`src/rtl/lc3_ctrl_pkg.sv`:
```
// eLC-3 control unit shared types: state encoding, opcodes and
// datapath mux / ALU function encodings.
package lc3_ctrl_pkg;

    typedef enum logic [4:0] {
        S_HALTED = 5'd0,
        S_FETCH1,
        S_FETCH2,
        S_FETCH3,
        S_DECODE,
        S_ADD,
        S_AND,
        S_NOT,
        S_BR_T,
        S_JMP,
        S_JSR1,
        S_JSR2,
        S_LDR1,
        S_LDR2,
        S_LDR3,
        S_STR1,
        S_STR2,
        S_STR3,
        S_PAUSE1,
        S_PAUSE2,
        S_ERROR
    } state_t;

    localparam logic [3:0] OP_BR    = 4'b0000;
    localparam logic [3:0] OP_ADD   = 4'b0001;
    localparam logic [3:0] OP_JSR   = 4'b0100;
    localparam logic [3:0] OP_AND   = 4'b0101;
    localparam logic [3:0] OP_LDR   = 4'b0110;
    localparam logic [3:0] OP_STR   = 4'b0111;
    localparam logic [3:0] OP_NOT   = 4'b1001;
    localparam logic [3:0] OP_JMP   = 4'b1100;
    localparam logic [3:0] OP_PAUSE = 4'b1101;

    localparam logic [1:0] PCMUX_PC1  = 2'd0;
    localparam logic [1:0] PCMUX_ADDR = 2'd2;

    localparam logic ADDR1_PC  = 1'b0;
    localparam logic ADDR1_SR1 = 1'b1;

    localparam logic [1:0] ADDR2_ZERO  = 2'd0;
    localparam logic [1:0] ADDR2_OFF6  = 2'd1;
    localparam logic [1:0] ADDR2_OFF9  = 2'd2;
    localparam logic [1:0] ADDR2_OFF11 = 2'd3;

    localparam logic [1:0] DRMUX_IR = 2'd0;
    localparam logic [1:0] DRMUX_R7 = 2'd1;

    localparam logic [1:0] SR1MUX_IR119 = 2'd0;
    localparam logic [1:0] SR1MUX_IR86  = 2'd1;

    localparam logic SR2MUX_SR2  = 1'b0;
    localparam logic SR2MUX_IMM5 = 1'b1;

    localparam logic MARMUX_ZEXT8 = 1'b0;
    localparam logic MARMUX_ADDR  = 1'b1;

    localparam logic [1:0] ALUK_ADD   = 2'd0;
    localparam logic [1:0] ALUK_AND   = 2'd1;
    localparam logic [1:0] ALUK_NOT   = 2'd2;
    localparam logic [1:0] ALUK_PASSA = 2'd3;

    function automatic logic is_mem_wait(state_t s);
        return (s == S_FETCH2) || (s == S_LDR2) || (s == S_STR3);
    endfunction

endpackage

```
`src/rtl/lc3_control_fsm_if.sv`:
```
// RAM request/ready handshake between the control unit and memory.
interface lc3_control_fsm_if;
    logic Mem_Req;
    logic Mem_WE;
    logic Mem_Ready;

    modport master (output Mem_Req, output Mem_WE, input Mem_Ready);
    modport slave  (input Mem_Req, input Mem_WE, output Mem_Ready);
endinterface

```
`src/rtl/mem_wait_timer.sv`:
```
// Counts RAM wait cycles; expired flags the cycle that would reach
// MEM_TIMEOUT. MEM_TIMEOUT of 0 never expires.
module mem_wait_timer #(
    parameter int MEM_TIMEOUT = 16
) (
    input  logic clk,
    input  logic rst_n,
    input  logic clr,
    input  logic en,
    output logic expired
);
    localparam int W = (MEM_TIMEOUT > 1) ? $clog2(MEM_TIMEOUT) : 1;
    localparam logic [W-1:0] LAST = W'(MEM_TIMEOUT - 1);

    logic [W-1:0] cnt_q, cnt_d;

    always_comb begin
        cnt_d = cnt_q;
        if (clr) begin
            cnt_d = '0;
        end else if (en) begin
            cnt_d = cnt_q + 1'b1;
        end
    end

    always_ff @(posedge clk or negedge rst_n) begin
        if (!rst_n) begin
            cnt_q <= '0;
        end else begin
            cnt_q <= cnt_d;
        end
    end

    assign expired = (MEM_TIMEOUT != 0) && en && (cnt_q == LAST);
endmodule

```
`src/rtl/lc3_control_fsm.sv`:
```
// Multi-cycle eLC-3 control unit: sequences fetch/decode/execute
// and drives every datapath control plus the RAM handshake.
module lc3_control_fsm
    import lc3_ctrl_pkg::*;
#(
    parameter int MEM_TIMEOUT = 16
) (
    input  logic       Clk,
    input  logic       Reset,
    input  logic       Run,
    input  logic       Continue,
    input  logic [3:0] IR_15_12,
    input  logic       IR_5,
    input  logic       BEN,
    lc3_control_fsm_if.master mem,
    output logic       LD_MAR,
    output logic       LD_MDR,
    output logic       LD_IR,
    output logic       LD_BEN,
    output logic       LD_REG,
    output logic       LD_CC,
    output logic       LD_PC,
    output logic       GatePC,
    output logic       GateMDR,
    output logic       GateALU,
    output logic       GateMARMUX,
    output logic       ADDR1MUX,
    output logic       SR2MUX,
    output logic       MARMUX,
    output logic       MIO_EN,
    output logic [1:0] ADDR2MUX,
    output logic [1:0] PCMUX,
    output logic [1:0] DRMUX,
    output logic [1:0] SR1MUX,
    output logic [1:0] ALUK,
    output logic       Err,
    output logic [4:0] State_Out
);
    state_t state_q, state_d, done_st;
    logic   in_wait, tmr_expired;

    always_ff @(posedge Clk or negedge Reset) begin
        if (!Reset) begin
            state_q <= S_HALTED;
        end else begin
            state_q <= state_d;
        end
    end

    // Wait states are never adjacent, so leaving one always clears the timer.
    assign in_wait = is_mem_wait(state_q);

    mem_wait_timer #(
        .MEM_TIMEOUT(MEM_TIMEOUT)
    ) u_timer (
        .clk     (Clk),
        .rst_n   (Reset),
        .clr     (!in_wait),
        .en      (in_wait && !mem.Mem_Ready),
        .expired (tmr_expired)
    );

    assign done_st   = Run ? S_FETCH1 : S_HALTED;
    assign State_Out = state_q;

    always_comb begin
        state_d     = state_q;
        mem.Mem_Req = 1'b0;
        mem.Mem_WE  = 1'b0;
        LD_MAR      = 1'b0;
        LD_MDR      = 1'b0;
        LD_IR       = 1'b0;
        LD_BEN      = 1'b0;
        LD_REG      = 1'b0;
        LD_CC       = 1'b0;
        LD_PC       = 1'b0;
        GatePC      = 1'b0;
        GateMDR     = 1'b0;
        GateALU     = 1'b0;
        GateMARMUX  = 1'b0;
        ADDR1MUX    = ADDR1_PC;
        SR2MUX      = SR2MUX_SR2;
        MARMUX      = MARMUX_ZEXT8;
        MIO_EN      = 1'b0;
        ADDR2MUX    = ADDR2_ZERO;
        PCMUX       = PCMUX_PC1;
        DRMUX       = DRMUX_IR;
        SR1MUX      = SR1MUX_IR119;
        ALUK        = ALUK_ADD;
        Err         = 1'b0;

        unique case (state_q)
            S_HALTED: if (Run) state_d = S_FETCH1;
            S_FETCH1: begin
                GatePC  = 1'b1;
                LD_MAR  = 1'b1;
                LD_PC   = 1'b1;
                PCMUX   = PCMUX_PC1;
                state_d = S_FETCH2;
            end
            S_FETCH2, S_LDR2: begin
                mem.Mem_Req = 1'b1;
                MIO_EN      = 1'b1;
                LD_MDR      = mem.Mem_Ready;
                if (mem.Mem_Ready) begin
                    state_d = (state_q == S_FETCH2) ? S_FETCH3 : S_LDR3;
                end else if (tmr_expired) begin
                    state_d = S_ERROR;
                end
            end
            S_FETCH3: begin
                GateMDR = 1'b1;
                LD_IR   = 1'b1;
                state_d = S_DECODE;
            end
            S_DECODE: begin
                LD_BEN = 1'b1;
                unique case (IR_15_12)
                    OP_ADD:   state_d = S_ADD;
                    OP_AND:   state_d = S_AND;
                    OP_NOT:   state_d = S_NOT;
                    OP_BR:    state_d = BEN ? S_BR_T : done_st;
                    OP_JMP:   state_d = S_JMP;
                    OP_JSR:   state_d = S_JSR1;
                    OP_LDR:   state_d = S_LDR1;
                    OP_STR:   state_d = S_STR1;
                    OP_PAUSE: state_d = S_PAUSE1;
                    default:  state_d = done_st;
                endcase
            end
            S_ADD, S_AND, S_NOT: begin
                SR1MUX  = SR1MUX_IR86;
                SR2MUX  = IR_5 ? SR2MUX_IMM5 : SR2MUX_SR2;
                ALUK    = (state_q == S_AND) ? ALUK_AND :
                          (state_q == S_NOT) ? ALUK_NOT : ALUK_ADD;
                GateALU = 1'b1;
                LD_REG  = 1'b1;
                LD_CC   = 1'b1;
                state_d = done_st;
            end
            S_BR_T: begin
                ADDR1MUX = ADDR1_PC;
                ADDR2MUX = ADDR2_OFF9;
                PCMUX    = PCMUX_ADDR;
                LD_PC    = 1'b1;
                state_d  = done_st;
            end
            S_JMP: begin
                SR1MUX   = SR1MUX_IR86;
                ADDR1MUX = ADDR1_SR1;
                ADDR2MUX = ADDR2_ZERO;
                PCMUX    = PCMUX_ADDR;
                LD_PC    = 1'b1;
                state_d  = done_st;
            end
            S_JSR1: begin
                GatePC  = 1'b1;
                DRMUX   = DRMUX_R7;
                LD_REG  = 1'b1;
                state_d = S_JSR2;
            end
            S_JSR2: begin
                ADDR1MUX = ADDR1_PC;
                ADDR2MUX = ADDR2_OFF11;
                PCMUX    = PCMUX_ADDR;
                LD_PC    = 1'b1;
                state_d  = done_st;
            end
            S_LDR1, S_STR1: begin
                SR1MUX     = SR1MUX_IR86;
                ADDR1MUX   = ADDR1_SR1;
                ADDR2MUX   = ADDR2_OFF6;
                MARMUX     = MARMUX_ADDR;
                GateMARMUX = 1'b1;
                LD_MAR     = 1'b1;
                state_d    = (state_q == S_LDR1) ? S_LDR2 : S_STR2;
            end
            S_LDR3: begin
                GateMDR = 1'b1;
                DRMUX   = DRMUX_IR;
                LD_REG  = 1'b1;
                LD_CC   = 1'b1;
                state_d = done_st;
            end
            S_STR2: begin
                SR1MUX  = SR1MUX_IR119;
                ALUK    = ALUK_PASSA;
                GateALU = 1'b1;
                LD_MDR  = 1'b1;
                state_d = S_STR3;
            end
            S_STR3: begin
                mem.Mem_Req = 1'b1;
                mem.Mem_WE  = 1'b1;
                if (mem.Mem_Ready) begin
                    state_d = done_st;
                end else if (tmr_expired) begin
                    state_d = S_ERROR;
                end
            end
            S_PAUSE1: if (Continue) state_d = S_PAUSE2;
            S_PAUSE2: if (!Continue) state_d = done_st;
            S_ERROR:  Err = 1'b1;
            default:  state_d = S_HALTED;
        endcase
    end
endmodule

```
`src/flat_wrapper.sv`:
```
// flat-port wrapper written by rule: the top's interface ports become plain ports
module lc3_control_fsm_flat import lc3_ctrl_pkg::*;
#(
    parameter int MEM_TIMEOUT = 16
)
  (Clk, Reset, Run, Continue, IR_15_12, IR_5, BEN, LD_MAR, LD_MDR, LD_IR, LD_BEN, LD_REG, LD_CC, LD_PC, GatePC, GateMDR, GateALU, GateMARMUX, ADDR1MUX, SR2MUX, MARMUX, MIO_EN, ADDR2MUX, PCMUX, DRMUX, SR1MUX, ALUK, Err, State_Out, mem_Mem_Req, mem_Mem_WE, mem_Mem_Ready);
  lc3_control_fsm_if mem_i ();
  input  logic Clk;
  input  logic Reset;
  input  logic Run;
  input  logic Continue;
  input  logic [3:0] IR_15_12;
  input  logic IR_5;
  input  logic BEN;
  output logic LD_MAR;
  output logic LD_MDR;
  output logic LD_IR;
  output logic LD_BEN;
  output logic LD_REG;
  output logic LD_CC;
  output logic LD_PC;
  output logic GatePC;
  output logic GateMDR;
  output logic GateALU;
  output logic GateMARMUX;
  output logic ADDR1MUX;
  output logic SR2MUX;
  output logic MARMUX;
  output logic MIO_EN;
  output logic [1:0] ADDR2MUX;
  output logic [1:0] PCMUX;
  output logic [1:0] DRMUX;
  output logic [1:0] SR1MUX;
  output logic [1:0] ALUK;
  output logic Err;
  output logic [4:0] State_Out;
  output wire logic [$bits(mem_i.Mem_Req)-1:0] mem_Mem_Req;
  output wire logic [$bits(mem_i.Mem_WE)-1:0] mem_Mem_WE;
  input wire logic [$bits(mem_i.Mem_Ready)-1:0] mem_Mem_Ready;
  assign mem_Mem_Req = mem_i.Mem_Req;
  assign mem_Mem_WE = mem_i.Mem_WE;
  assign mem_i.Mem_Ready = mem_Mem_Ready;
  lc3_control_fsm #(.MEM_TIMEOUT(MEM_TIMEOUT)) u_core (.Clk(Clk), .Reset(Reset), .Run(Run), .Continue(Continue), .IR_15_12(IR_15_12), .IR_5(IR_5), .BEN(BEN), .mem(mem_i), .LD_MAR(LD_MAR), .LD_MDR(LD_MDR), .LD_IR(LD_IR), .LD_BEN(LD_BEN), .LD_REG(LD_REG), .LD_CC(LD_CC), .LD_PC(LD_PC), .GatePC(GatePC), .GateMDR(GateMDR), .GateALU(GateALU), .GateMARMUX(GateMARMUX), .ADDR1MUX(ADDR1MUX), .SR2MUX(SR2MUX), .MARMUX(MARMUX), .MIO_EN(MIO_EN), .ADDR2MUX(ADDR2MUX), .PCMUX(PCMUX), .DRMUX(DRMUX), .SR1MUX(SR1MUX), .ALUK(ALUK), .Err(Err), .State_Out(State_Out));
endmodule
```
`config.mk`:
```
export PLATFORM = asap7
export DESIGN_NAME = lc3_control_fsm_flat
export DESIGN_NICKNAME = d
export VERILOG_FILES = /design/src/rtl/lc3_ctrl_pkg.sv /design/src/rtl/lc3_control_fsm_if.sv /design/src/rtl/mem_wait_timer.sv /design/src/rtl/lc3_control_fsm.sv /design/src/flat_wrapper.sv
export SDC_FILE = /design/constraint.sdc
export NUM_CORES = 1
export LEC_CHECK = 0
export BUFFER_PORTS_ARGS = -buffer_cell BUFx3_ASAP7_75t_R
export CAP_MARGIN = 20
export CELL_PAD_IN_SITES_DETAIL_PLACEMENT = 0
export CELL_PAD_IN_SITES_GLOBAL_PLACEMENT = 2
export CORE_AREA = 1 1 9.3 9.5
export CORNER = TC
export CTS_CLUSTER_DIAMETER = 40
export CTS_CLUSTER_SIZE = 30
export DETAILED_ROUTE_END_ITERATION = 10
export DIE_AREA = 0 0 10.3 10.5
export GPL_TIMING_DRIVEN = 0
export PLACE_DENSITY_LB_ADDON = 0.1
export SETUP_SLACK_MARGIN = 5.0
export SLEW_MARGIN = 15
export SYNTH_ARGS = -nofsm -noshare
export SYNTH_HDL_FRONTEND = slang
export SYNTH_HIERARCHICAL = 1
export SYNTH_MINIMUM_KEEP_SIZE = 0
export SYNTH_SLANG_ARGS = --single-unit
```
`constraint.sdc`:
```
# times in ps, capacitances in fF
create_clock -name Clk -period 459 [get_ports Clk]
set_input_delay 68.85 -clock Clk [delete_from_list [all_inputs] [get_ports Clk]]
set_output_delay 68.85 -clock Clk [all_outputs]
set_load 2 [all_outputs]
```
-- Word-level counts from Yosys, hierarchy flattened
Cells that the tools add are included.
- register bits: 9
- bits of input ports: 11
- output and inout bits: 33
- word-level logic and storage cells: 99
- add/sub/neg operators: 1
- eq/ne operators: 33
- mux-type cells: 39
- bitwise logic cells: 1
- reduce and logical (&&, ||, !) cells: 23
- operator list (cell ; count):
    5-bit case mux with 13 select lines ; 1
    5-bit case mux with 9 select lines ; 1
    5-bit by 4-bit == test with 1-bit output (second input constant) ; 8
    5-bit 2-to-1 mux ; 8
    5-bit == test (second input constant) ; 5
    5-bit by 3-bit == test with 1-bit output (second input constant) ; 4
    1-bit 2-to-1 mux ; 20
    4-bit by 3-bit == test with 1-bit output (second input constant) ; 4
    4-bit == test (second input constant) ; 4
    3-bit OR reduction ; 5
    4-bit 2-to-1 mux ; 3
    4-bit OR reduction ; 3
    5-bit by 2-bit == test with 1-bit output (second input constant) ; 2
    2-bit != test (second input constant) ; 4
    2-bit OR reduction ; 4
    7-bit OR reduction ; 1
    2-bit 2-to-1 mux ; 3
    2-bit case mux with 3 select lines ; 1
    6-bit OR reduction ; 1
    5-bit by 1-bit == test with 1-bit output (second input constant) ; 1
    5-bit zero test ; 1
    5-bit OR reduction ; 1
    4-bit by 1-bit adder with 4-bit output (second input constant) ; 1
    4-bit by 1-bit == test with 1-bit output (second input constant) ; 1
    8 further kinds ; 10

-- Logic depth before layout (Yosys ltp)
Gate-level depths: netlist (run 1).
- depth after elaboration: 8
- mapped depth: 15

-- Hierarchy
The synthesis (run 1) kept the hierarchy.
- by module, submodules not included (module ; instances ; cells an instance ; area each (um2) ; sequential area each (um2)):
    lc3_control_fsm ; 1 ; 167 ; 17.860 ; 1.895
    mem_wait_timer ; 1 ; 21 ; 3.237 ; 1.516

-- Worst setup path after synthesis (run 1)
No wires, ideal clock.
- kind: flip-flop to flip-flop
- start: register u_core.state_q[2], in the netlist u_core/State_Out[2]
- end: register u_core.state_q[0], in the netlist u_core/State_Out[0]
- library setup time: 8.3 ps
- arrival time: 413.3 ps
- data required time: 450.7 ps
- setup slack: 37.3 ps
- cell stages (with the launch flop): 14
- cell sequence: DFFASRHQNx1 > INVx2 > AND3x1 > AO32x1 > BUFx6f > AND2x4 > INVx3 > OR5x1 > INVx1 > INVx1 > AO21x1 > AND4x1 > OR5x1 > OA21x2
- longest elaborated chain between the ends: 8
- elaborated cells between the ends (all ways): 39
- RTL lines (item ; RTL line ; source):
    start: declaration ; lc3_control_fsm.sv:39 ; state_t state_q, state_d, done_st;
    start signal: assignment ; lc3_control_fsm.sv:46 ; state_q <= state_d;
    5-bit by 2-bit == test with 1-bit output / 5-bit by 4-bit == test with 1-bit output (equally long branches) ; lc3_ctrl_pkg.sv:68 ; return (s == S_FETCH2) || (s == S_LDR2) || (s == S_STR3);
    1-bit logical OR ; lc3_ctrl_pkg.sv:68 ;
    1-bit logical OR * ; lc3_ctrl_pkg.sv:68 ;
    1-bit logical AND * ; lc3_control_fsm.sv:59 ; .en (in_wait && !mem.Mem_Ready),
    1-bit logical AND * ; mem_wait_timer.sv:34 ; assign expired = (MEM_TIMEOUT != 0) && en && (cnt_q == LAST);
    named net u_core.tmr_expired ; lc3_control_fsm.sv:40 ; logic in_wait, tmr_expired;
    5-bit 2-to-1 mux * ; - ;
    5-bit 2-to-1 mux, on equally long branches ; - ;
    5-bit case mux with 13 select lines * ; lc3_control_fsm.sv:92 ; unique case (state_q)
Mark *: on every way through the listed nets, which the timed path passes. The rest lies on a longest branch.
A chain may end at the register's enable or synchronous reset.

-- Final worst setup path (run 1)
Same ends and word-level chain as after synthesis.

==> metrics, run 1 <==
run status finished, final reports clean; number of failing setup endpoints in the final timing report 0; number of antenna diodes 0; post-cts repair resize count 0; sinks on the clock net 9; path type of the worst setup path register to register; via count of the first global-routing pass around 1800; number of post-CTS setup repair buffers 0; clk slew on worst S/H paths 17 ps; y dimension of the die 10.50 um; Power Density 13190 nW/um^2; DRT antenna net count 0; headroom to the max-slew limit between 80 and 90%; highest fanout seen on the critical path 9; startpoint type of the worst setup path register; wire length of the first global-routing pass a little under 900 um; Routed wire per std cell 1.863 um; LEAKAGE 27.37 nW; instance count of the mapped netlist 188; fraction of layout instances using a drive strength above 1 50.82%; FP Rows 31; commonest register cell after synthesis DFFASRHQNx1_ASAP7_75t_R; routed via count divided by cell count 6.327; Setup TNS Final 0 ps; starting utilization of the core area slightly above 30%; clock latency on the worst-skew pair 39 ps; number of warnings reported in the yosys synthesis log 34; crit share post-route 95.66%; number of max-slew violations in the final report 0; Peak Freq 2277 MHz; share of synthesized area occupied by flip-flops and latches ~16%; pin count of the biggest net entering global routing 11; vias after detailed routing a little under 2000; port bufs 40; CTS hold repair buffers 0; overall global routing resource usage 6.323%; detailed-route wire length roughly 570 um; slew at the pin with the worst max-slew slack 55.90 ps; async set-or-reset flop fraction in the synthesized netlist 100.0%; number of top-level design ports 44; largest buffer count on any clock path 2; data arrival time of the critical path 474 ps; clock tree root driver cell BUFx2_ASAP7_75t_R; final hold vios 0; critical path required time 494 ps; Mapped Area 21.10 sq um; max-capacitance violation count 0; crit path time final 439.1 ps; synthesized area per cell 0.1122 sq um; post-synth cell types 37; most area-consuming cells after synthesis DFFASRHQNx1_ASAP7_75t_R, AND2x2_ASAP7_75t_R, AO21x1_ASAP7_75t_R, AND3x1_ASAP7_75t_R, OA21x2_ASAP7_75t_R; drt first-iter violations 33; Synth top area share approximately 16%; first-pass iteration count of the detailed router 2; Hold WC Path Type primary input to async pin; register bit count reported by yosys 9; Worst VDD drop 0.001882 V; core region area about 70 sq um; total die area approximately 110 sq um; area added between synthesis and finish 29.65%; net count of the finished layout ~260; DP Wirelength 452.9 um; GRT overflow 0; CTS tree done; Final Core Density between 30% and 40%; count of H-tree levels built during CTS 1; setup repair after global routing missed its margin false; Clock Skews 2.000 ps; type of element capturing the critical path register; number of design rule violations left after detail routing 0; number of buffers created by CTS 3; cell type with the highest aggregate area in the netlist DFFASRHQNx1_ASAP7_75t_R; die width 10.30 um; global placer's final weighted congestion between 0.5 and 0.6
[critical path, cell delays in order, from the launching register on]
cell and delay, ps:
DFFASRHQNx1_ASAP7_75t_R 74, INVx2_ASAP7_75t_R 32, AND3x1_ASAP7_75t_R 39, AO32x1_ASAP7_75t_R 33, BUFx6f_ASAP7_75t_R 20, AND2x4_ASAP7_75t_R 24, INVx3_ASAP7_75t_R 10, OR5x1_ASAP7_75t_R 50
INVx1_ASAP7_75t_R 23, INVx1_ASAP7_75t_R 20, AO21x1_ASAP7_75t_R 24, AND4x1_ASAP7_75t_R 17, OR5x1_ASAP7_75t_R 41, OA21x2_ASAP7_75t_R 26
[state kept, by name (all words and copies together), names as in the netlist]
register / cells
u_core/State_Out: 5
u_core/u_timer/cnt_q: 4
[final timing paths]
path                                          from                       to  slack [ps]  cells past startpoint
max                            u_core/State_Out[2]      u_core/State_Out[0]          20                     13
min                                          Reset      u_core/State_Out[4]          21                      1
max reg2reg                    u_core/State_Out[2]      u_core/State_Out[0]          20                     13
min reg2reg                u_core/u_timer/cnt_q[2]  u_core/u_timer/cnt_q[2]          64                      1
max in group asynchronous                    Reset      u_core/State_Out[3]         423                      1
min in group Clk           u_core/u_timer/cnt_q[2]  u_core/u_timer/cnt_q[2]          64                      1
[through the flow]
| stage | instance area (sq um) | hold WS, ps | setup WS, ps | power [mW] | std cells |
|---|---|---|---|---|---|
| global placement | 26.80 | 63.71 | 12.86 | 0.3425 | 299 |
| finish | 27.35 | 21.34 | 19.92 | 0.3608 | 306 |
| global route | 27.35 | 18.64 | 5.765 | 0.3752 | 306 |
| CTS | 27.09 | 20.66 | 12.40 | 0.3585 | 303 |
| detailed placement | 26.80 | 62.28 | 14.70 | 0.3412 | 299 |
| floorplan | 21.49 | 47.69 | 37.34 | 0.2718 | 197 |
[Yosys cell counts, types with 4 or more instances]
master	n
AO32x1_ASAP7_75t_R	7
AND2x4_ASAP7_75t_R	5
OR2x2_ASAP7_75t_R	4
AND2x2_ASAP7_75t_R	21
AND3x1_ASAP7_75t_R	17
INVx1_ASAP7_75t_R	11
AOI21x1_ASAP7_75t_R	9
BUFx2_ASAP7_75t_R	10
AO21x1_ASAP7_75t_R	19
AND4x1_ASAP7_75t_R	6
DFFASRHQNx1_ASAP7_75t_R	9
BUFx6f_ASAP7_75t_R	4
NAND2x1_ASAP7_75t_R	6
NOR2x1_ASAP7_75t_R	8
OA21x2_ASAP7_75t_R	12
OR3x1_ASAP7_75t_R	6
[cell families (layout without fill, tap and decap cells)]
group,count (synthesis),count (layout),share of synthesized area [%]
DFF,9,9,16.17
xor gates and xnor gates,3,3,2.281
and+or+nand+nor,79,79,35.45
other,3,12,0.6220
buffers and inverters,36,83,14.31
AOI/OAI and AO/OA,58,58,31.17
[layout by cell type, fill, tap and decap left out, types with 2 or more instances in the layout]
cell	count
BUFx3_ASAP7_75t_R	46
AND2x2_ASAP7_75t_R	21
AO21x1_ASAP7_75t_R	19
AND3x1_ASAP7_75t_R	17
BUFx2_ASAP7_75t_R	14
OA21x2_ASAP7_75t_R	12
INVx1_ASAP7_75t_R	11
DFFASRHQNx1_ASAP7_75t_R	9
TIEHIx1_ASAP7_75t_R	9
AOI21x1_ASAP7_75t_R	9
NOR2x1_ASAP7_75t_R	8
AO32x1_ASAP7_75t_R	7
NAND2x1_ASAP7_75t_R	6
OR3x1_ASAP7_75t_R	6
AND4x1_ASAP7_75t_R	6
AND2x4_ASAP7_75t_R	5
BUFx6f_ASAP7_75t_R	4
OR2x2_ASAP7_75t_R	4
INVx2_ASAP7_75t_R	3
TIELOx1_ASAP7_75t_R	3
INVx3_ASAP7_75t_R	2
BUFx12f_ASAP7_75t_R	2
AO22x1_ASAP7_75t_R	2
AND3x2_ASAP7_75t_R	2
XNOR2x2_ASAP7_75t_R	2
OAI22x1_ASAP7_75t_R	2
OR5x1_ASAP7_75t_R	2
AO31x2_ASAP7_75t_R	2
[metal layers]
metal | wire [um] | part of all wire (%) | global-route usage (%) | up-vias
M1 | - | - | - | 752
M2 | 244 | 43 | 15.01 | 1057
M3 | 270 | 47 | 12.38 | 110
M4 | 43 | 7.5 | 1.800 | 17
M5 | 13 | 2.3 | 1.404 | 0
M6 | 0 | 0 | 0 | 0
M7 | 0 | 0 | 0 | -
[power breakdown]
group / internal (mW) / switching (mW)
clock network: 0.00880 / 0.00786
registers: 0.0261 / 0.00499
logic: 0.157 / 0.156
total: 0.192 / 0.169
[area by class of cell]
| type | instances | area [sq um] |
|---|---|---|
| fill | 390 | 41.80 |
| multi-input combinational | 140 | 14.54 |
| timing repair buffer | 43 | 3.762 |
| sequential | 9 | 3.412 |
| buffer | 19 | 2.100 |
| tap | 62 | 1.808 |
| inverter | 17 | 0.9185 |
| tie | 12 | 0.5249 |
| clock buffer | 4 | 0.2916 |
Power figures use the tool's default switching activity.
==> run 2, diff against run 1 <==
Settings changed: ABC_AREA set to 1, CORE_AREA 1 1 9.3 9.5 to 1 1 9.2 9.4, DIE_AREA 0 0 10.3 10.5 to 0 0 10.2 10.4, MAX_ROUTING_LAYER set to M5.
==> run 2 against run 1 <==
  * Design area is 1.6% lower
  * Setup slack better by 30 ps
  * Non-clock buffer count down 12
  * Final cell count decreased by 2.3%
  * Synthesized area grew 0.28%
  * Clock skew grew 0.38 ps
  * Synthesized cell count unchanged
  * Sequential power grew 3%
  * Sequential share of layout area increased by 0.20 points
  * Critical path type unchanged
  * Largest power group unchanged
==> metrics, run 2 <==
run status finished, final reports clean (unchanged); clock tree root driver cell BUFx2_ASAP7_75t_R (unchanged); setup repair after global routing missed its margin false (unchanged); cell type with the highest aggregate area in the netlist DFFASRHQNx1_ASAP7_75t_R (unchanged); overall global routing resource usage 7.408% (was 6.323%); fraction of layout instances using a drive strength above 1 39.33% (was 50.82%); M2 Routed Length 203 um (was 244 um); routed via count divided by cell count 5.625 (was 6.327); sinks on the clock net 9 (unchanged); post-synth cell types 35 (was 37); register bit count reported by yosys 9 (unchanged); Synth top area share 16.13% (was 16.17%); sequential group share of total power 9.6% (was 8.6%); Bufs and invs on worst path 5 (unchanged); critical-path cell with the highest stage delay DFFASRHQNx1_ASAP7_75t_R (unchanged); instance count of the mapped netlist 188 (unchanged); share of synthesized area occupied by flip-flops and latches 16.13% (was 16.17%); global placer's final weighted congestion 0.5397 (was 0.5199); most frequent standard cell in the layout excluding fill and tap cells BUFx3_ASAP7_75t_R (unchanged); ordered list of cells on the worst path BUFx12f, INVx8, NOR2x2, INVx4, NOR2x2, NOR2x2, AOI21x1, INVx1, NOR2x1, INVx1, NAND2x1, NOR2x1, AOI21x1, OAI21x1, AOI21x1, AOI21x1 (was INVx2, AND3x1, AO32x1, BUFx6f, AND2x4, INVx3, OR5x1, INVx1, INVx1, AO21x1, AND4x1, OR5x1, OA21x2); DRT antenna net count 0 (unchanged); NetSw 185.3 uW (was 169.0 uW); critical path required time 483 ps (was 494 ps); FP Rows 30 (was 31); startpoint type of the worst setup path register (unchanged); Power Density 12450 nW/um^2 (was 13190 nW/um^2); number of failing setup endpoints in the final timing report 0 (unchanged); crit share post-route 89.04% (was 95.66%); number of buffers created by CTS 3 (unchanged); highest fanout seen on the critical path 7 (was 9); async set-or-reset flop fraction in the synthesized netlist 100.0% (unchanged); number of post-CTS setup repair buffers 0 (unchanged); wire length of the first global-routing pass 772 um (was 891 um); design area 26.91 sq um (was 27.35 sq um); die width 10.20 um (was 10.30 um); dominant cell type by count on the critical path AOI21x1_ASAP7_75t_R; via count of the first global-routing pass 1625 (was 1757); drt first-iter violations 20 (was 33); most numerous cell in the Yosys netlist INVx1_ASAP7_75t_R (was AND2x2_ASAP7_75t_R); most frequent cells in the layout BUFx3_ASAP7_75t_R, INVx1_ASAP7_75t_R, NOR2x1_ASAP7_75t_R (was BUFx3_ASAP7_75t_R, AND2x2_ASAP7_75t_R, AO21x1_ASAP7_75t_R); number of antenna diodes 0 (unchanged); CTS tree done (unchanged); Setup TNS Final 0 ps (unchanged); type of element capturing the critical path register (unchanged); slew at the pin with the worst max-slew slack 75.27 ps (was 55.90 ps); Worst VDD drop 0.002028 V (was 0.001882 V); number of max-slew violations in the final report 0 (unchanged); headroom to the max-slew limit 76.48% (was 82.53%); Peak Freq 2447 MHz (was 2277 MHz); Hold WC Path Type primary input to async pin (unchanged); Final Core Density 40.75% (was 39.55%); path type of the worst setup path register to register (unchanged); final hold vios 0 (unchanged); synthesized area per cell 0.1125 sq um (was 0.1122 sq um); DP Wirelength 401 um (was 452.9 um); portion of total power attributed to the clock network 5.2% (was 4.6%); Mapped Area 21.16 sq um (was 21.10 sq um); number of top-level design ports 44 (unchanged); first-pass iteration count of the detailed router 3 (was 2); total die area 106.1 sq um (was 108.2 sq um); max-capacitance violation count 0 (unchanged); internal power consumption 149.7 uW (was 191.8 uW); starting utilization of the core area 32.03% (was 30.51%); crit path time final 408.7 ps (was 439.1 ps); GRT overflow 0 (unchanged); post-cts repair resize count 0 (unchanged); LEAKAGE 23.98 nW (was 27.37 nW); wire length on M4 26 um (was 43 um); port bufs 38 (was 40); number of design rule violations left after detail routing 0 (unchanged); data arrival time of the critical path 433 ps (was 474 ps); most common library cells after synthesis INVx1_ASAP7_75t_R, NOR2x1_ASAP7_75t_R, AO21x1_ASAP7_75t_R, NAND2x1_ASAP7_75t_R, OAI21x1_ASAP7_75t_R (was AND2x2_ASAP7_75t_R, AO21x1_ASAP7_75t_R, AND3x1_ASAP7_75t_R); detailed-route wire length 469 um (was 570 um); clock latency on the worst-skew pair 39 ps (about the same); core region area 66.05 sq um (was 69.15 sq um); net count of the finished layout 251 (was 256); count of H-tree levels built during CTS 1 (unchanged); max reg flops 5 (unchanged); vias after detailed routing 1682 (was 1936); Gate power share 85.3% (was 86.8%); clk slew on worst S/H paths 19 ps (was 17 ps); y dimension of the die 10.40 um (was 10.50 um); CTS hold repair buffers 0 (unchanged); area added between synthesis and finish 27.22% (was 29.65%); Routed wire per std cell 1.569 um (was 1.863 um); largest buffer count on any clock path 2 (unchanged); number of warnings reported in the yosys synthesis log 34 (unchanged); fraction of power spent switching nets 55.32% (was 46.84%); Top delay family on crit path simple AND/OR/NAND/NOR gates (unchanged); pin count of the biggest net entering global routing 10 (was 11); worst stage delay on the critical path 69 ps (was 74 ps); commonest register cell after synthesis DFFASRHQNx1_ASAP7_75t_R (unchanged); placed cell area 26.62 sq um (was 26.80 sq um); Clock Skews 2.379 ps (was 2.000 ps); M3 wire length 222 um (was 270 um); most area-consuming cells after synthesis DFFASRHQNx1_ASAP7_75t_R, NOR2x1_ASAP7_75t_R, OAI21x1_ASAP7_75t_R, AO21x1_ASAP7_75t_R, NAND2x1_ASAP7_75t_R (was DFFASRHQNx1_ASAP7_75t_R, AND2x2_ASAP7_75t_R, AO21x1_ASAP7_75t_R, AND3x1_ASAP7_75t_R, OA21x2_ASAP7_75t_R)
[run 2: cell count changes after synthesis, sizes merged, moves of 8 or more]
cell and delta:
NOR2 +22, AND2 -19, INV +17, OAI21 +13
NAND2 +12, AND3 -10, NAND3 +8
[run 2: logic make-up (layout without fill, tap and decap cells)]
group           count (synthesis)  in the layout  synth area share [%]
compound gates                 54             54                 28.46
other cells                     3             12                0.6203
xor+xnor                        1              1                0.7581
simple gates                   75             75                 38.87
flops                           9              9                 16.13
buf+inv                        46             88                 15.16
[run 2: worst register-to-register path, delay by kind of cell, from the launching register on]
family / cells / stage delay (ps)
AOI/OAI and AO/OA: 5 / 84
buffers and inverters: 5 / 117
DFF: 1 / 69
and+or+nand+nor: 6 / 125
[run 2: layout make-up]
class                   instances  area [sq um]
clock buffers                   4        0.2916
multi-input cells             130         14.41
tie cells                      12        0.5249
well taps                      60         1.750
inverters                      34         1.925
repair buffers                 38         3.324
flip-flops and latches          9         3.412
plain buffers                  12         1.283
fillers                       397         39.13
[run 2: metrics by stage]
| step | total power [mW] | cells | worst slack, ps | hold slack (ps) |
|---|---|---|---|---|
| 5_1_grt | 0.3517 | 299 | 28.20 | 18.42 |
| 3_3_place_gp | 0.3234 | 295 | 45.79 | 66.51 |
| 4_1_cts | 0.3396 | 299 | 49.52 | 20.11 |
| 6_report | 0.3351 | 299 | 50.31 | 20.61 |
| 3_5_place_dp | 0.3214 | 295 | 49.19 | 66.45 |
| 2_1_floorplan | 0.2548 | 197 | 84.54 | 47.69 |
[run 2: power groups by stage]
stage / sequential [mW] / clock, mW / combinational, mW
6_report: 0.0321 / 0.0173 / 0.286
3_5_place_dp: 0.0327 / 0 / 0.289
5_1_grt: 0.0324 / 0.0186 / 0.301
2_1_floorplan: 0.0324 / 0 / 0.222
3_3_place_gp: 0.0327 / 0 / 0.291
4_1_cts: 0.0321 / 0.0177 / 0.290
[run 2: routing by layer]
layer | global-route usage [%] | up-vias | share of wire [%]
M2 | 13.85 | 894 | 43
M3 | 10.92 | 73 | 47
M6 | - | 0 | 0
M4 | 1.140 | 32 | 5.5
M1 | - | 683 | -
M5 | 1.842 | 0 | 3.4
M7 | - | - | 0
[run 2: final timing paths]
| kind | cells past startpoint | slack, ps | startpoint | endpoint |
|---|---|---|---|---|
| worst max-delay path | 16 | 50 | u_core/State_Out[0] | u_core/State_Out[0] |
| worst min-delay path | 1 | 21 | Reset | u_core/State_Out[4] |
| min in group Clk | 3 | 54 | Run | u_core/State_Out[0] |
| worst max register to register | 16 | 50 | u_core/State_Out[0] | u_core/State_Out[0] |
| max in group asynchronous | 1 | 424 | Reset | u_core/u_timer/cnt_q[2] |
| worst min register to register | 3 | 76 | u_core/u_timer/cnt_q[3] | u_core/u_timer/cnt_q[3] |
==> run 3, diff against run 2 <==
Settings changed: CELL_PAD_IN_SITES_DETAIL_PLACEMENT 0 to 1, CELL_PAD_IN_SITES_GLOBAL_PLACEMENT 2 to 1, CORE_AREA 1 1 9.2 9.4 to 1 1 8.3 8.5, DIE_AREA 0 0 10.2 10.4 to 0 0 9.3 9.5, GPL_TIMING_DRIVEN 0 to 1.
==> run 3 against run 2 <==
  * Core utilization is 8.9 points higher
  * Sequential share of layout area is 0.35 points higher
  * Worst hold slack worse by 2.0 ps
  * Design area is 2.7% lower
  * Combinational power is 8.0% lower
  * Setup slack better by 5.2 ps
  * Via count is 2.2% higher
  * Die area is 17% lower
  * Register-to-register slack better by 5 ps
  * Sequential power is 49% higher
  * Flip-flop and latch count stayed put
  * Critical path type unchanged
  * Largest power group unchanged
==> metrics, run 3 (synthesized netlist as in run 2, its figures left out) <==
run status finished, final reports clean (unchanged); starting utilization of the core area 40.11% (was 32.03%); type of element capturing the critical path register (unchanged); largest buffer count on any clock path 2 (unchanged); post-cts repair resize count 0 (unchanged); worst stage delay on the critical path 101 ps (was 69 ps); design area 26.20 sq um (was 26.91 sq um); wire length on M4 30 um (was 26 um); portion of total power attributed to the clock network 7.6% (was 5.2%); number of max-slew violations in the final report 0 (unchanged); max reg flops 5 (unchanged); Worst VDD drop 0.002040 V (was 0.002028 V); first-pass iteration count of the detailed router 2 (was 3); overall global routing resource usage 9.190% (was 7.408%); final hold vios 0 (unchanged); setup repair after global routing missed its margin false (unchanged); M2 Routed Length 204 um (was 203 um); reg-to-reg critical path endpoint u_core/State_Out[0] (unchanged); DP Wirelength 435.2 um (was 401 um); FP Rows 27 (was 30); detailed-route wire length 505 um (was 469 um); vias after detailed routing 1719 (was 1682); number of top-level design ports 44 (unchanged); sequential group share of total power 14.2% (was 9.6%); headroom to the max-slew limit 68.17% (was 76.48%); sinks on the clock net 9 (unchanged); number of antenna diodes 0 (unchanged); net count of the finished layout 246 (was 251); number of design rule violations left after detail routing 0 (unchanged); critical path required time 484 ps (was 483 ps); CTS tree done (unchanged); placed cell area 25.78 sq um (was 26.62 sq um); Setup TNS Final 0 ps (unchanged); M3 wire length 249 um (was 222 um); startpoint type of the worst setup path register (unchanged); crit share post-route 87.91% (was 89.04%); CTS hold repair buffers 0 (unchanged); r2r setup slk 56 ps (was 50 ps); R2R cell count 14 (was 16); multi-input combinational cell area 14.41 sq um (unchanged); area added between synthesis and finish 23.84% (was 27.22%); y dimension of the die 9.500 um (was 10.40 um); die width 9.300 um (was 10.20 um); wire length of the first global-routing pass 808 um (was 772 um); NetSw 186.9 uW (was 185.3 uW); Clock Skews 2.403 ps (was 2.379 ps); sequential standard cell area 3.412 sq um (unchanged); Power Density 12810 nW/um^2 (was 12450 nW/um^2); routed via count divided by cell count 5.969 (was 5.625); number of buffers created by CTS 3 (unchanged); Final Core Density 49.67% (was 40.75%); crit path time final 403.5 ps (was 408.7 ps); data arrival time of the critical path 428 ps (was 433 ps); top layer reached by signal wires M5 (unchanged); Gate power share 78.2% (was 85.3%); highest fanout seen on the critical path 7 (unchanged); clk slew on worst S/H paths 22 ps (was 19 ps); path type of the worst setup path register to register (unchanged); via count of the first global-routing pass 1694 (was 1625); DRT antenna net count 0 (unchanged); port bufs 40 (was 38); pin count of the biggest net entering global routing 10 (unchanged); drt first-iter violations 13 (was 20); max-capacitance violation count 0 (unchanged); clock tree root driver cell BUFx2_ASAP7_75t_R (unchanged); ordered list of cells on the worst path NOR2x2, INVx4, NOR2x2, NOR2x2, AOI21x1, INVx1, NOR2x1, INVx1, NAND2x1, NOR2x1, AOI21x1, OAI21x1, AOI21x1, AOI21x1 (was BUFx12f, INVx8, NOR2x2, INVx4, NOR2x2, NOR2x2, AOI21x1, INVx1, NOR2x1, INVx1, NAND2x1, NOR2x1, AOI21x1, OAI21x1, AOI21x1, AOI21x1); slew at the pin with the worst max-slew slack 101.9 ps (was 75.27 ps); fraction of power spent switching nets 55.69% (was 55.32%); LEAKAGE 23.05 nW (was 23.98 nW); Peak Freq 2478 MHz (was 2447 MHz); global placer's final weighted congestion 0.5706 (was 0.5397); most frequent cells in the layout BUFx3_ASAP7_75t_R, INVx1_ASAP7_75t_R, NOR2x1_ASAP7_75t_R (unchanged); Bufs and invs on worst path 3 (was 5); most frequent standard cell in the layout excluding fill and tap cells BUFx3_ASAP7_75t_R (unchanged); dominant cell type by count on the critical path AOI21x1_ASAP7_75t_R (unchanged); total die area 88.35 sq um (was 106.1 sq um); Routed wire per std cell 1.753 um (was 1.569 um); count of H-tree levels built during CTS 1 (unchanged); Hold WC Path Type primary input to async pin (unchanged); Filler cells 402 (was 397); GRT overflow 0 (unchanged); internal power consumption 148.7 uW (was 149.7 uW); fraction of layout instances using a drive strength above 1 38.03% (was 39.33%); worst r2r src u_core/State_Out[1] (was u_core/State_Out[0]); Top delay family on crit path simple AND/OR/NAND/NOR gates (unchanged); clock latency on the worst-skew pair 40 ps (was 39 ps); critical-path cell with the highest stage delay DFFASRHQNx1_ASAP7_75t_R (unchanged); number of post-CTS setup repair buffers 0 (unchanged); core region area 52.75 sq um (was 66.05 sq um); number of failing setup endpoints in the final timing report 0 (unchanged)
==> run 3: changes by cell type in the layout (fill, tap and decap cells not counted), sizes merged <==
cell,before,now
BUF,54,49
==> run 3: worst max-delay path by stage <==
stage | startpoint | to | slack, ps | cells past startpoint
after floorplan | u_core/State_Out[0] | u_core/State_Out[0] | 85 | 16
after global placement | u_core/State_Out[1] | u_core/State_Out[0] | 68 | 14
after detailed placement | u_core/State_Out[1] | u_core/State_Out[0] | 57 | 14
after CTS | u_core/State_Out[1] | u_core/State_Out[0] | 58 | 14
after global routing | u_core/State_Out[1] | u_core/State_Out[0] | 39 | 14
final | u_core/State_Out[1] | u_core/State_Out[0] | 56 | 14
==> run 3: power groups by stage <==
stage,clock [mW],sequential (mW),combinational (mW)
floorplan,0,0.0324,0.222
CTS,0.0255,0.0478,0.265
finish,0.0254,0.0477,0.263
global placement,0,0.0478,0.263
global route,0.0261,0.0485,0.275
detailed placement,0,0.0483,0.264
==> run 3: layer usage <==
layer,vias up,GRT usage (%)
M7,-,-
M4,29,1.056
M6,0,-
M2,934,16.37
M1,673,-
M3,83,14.50
M5,0,2.109
==> run 3: cell type report <==
type,count,area share [%]
tap,54,6.010
clock buffer,4,1.614
multi-input combinational,130,54.98
tie,12,2.003
inverter,34,7.346
timing repair buffer,45,15.03
sequential,9,13.02
==> run 3: metrics by stage <==
stage / hold slack (ps) / std cells / total power [mW] / worst slack [ps]
5_1_grt: 18.01 / 288 / 0.3497 / 38.69
2_1_floorplan: 47.69 / 197 / 0.2548 / 84.54
3_5_place_dp: 66.60 / 284 / 0.3124 / 57.03
6_report: 18.65 / 288 / 0.3357 / 55.51
4_1_cts: 18.83 / 288 / 0.3379 / 58.49
3_3_place_gp: 66.33 / 284 / 0.3104 / 68.49
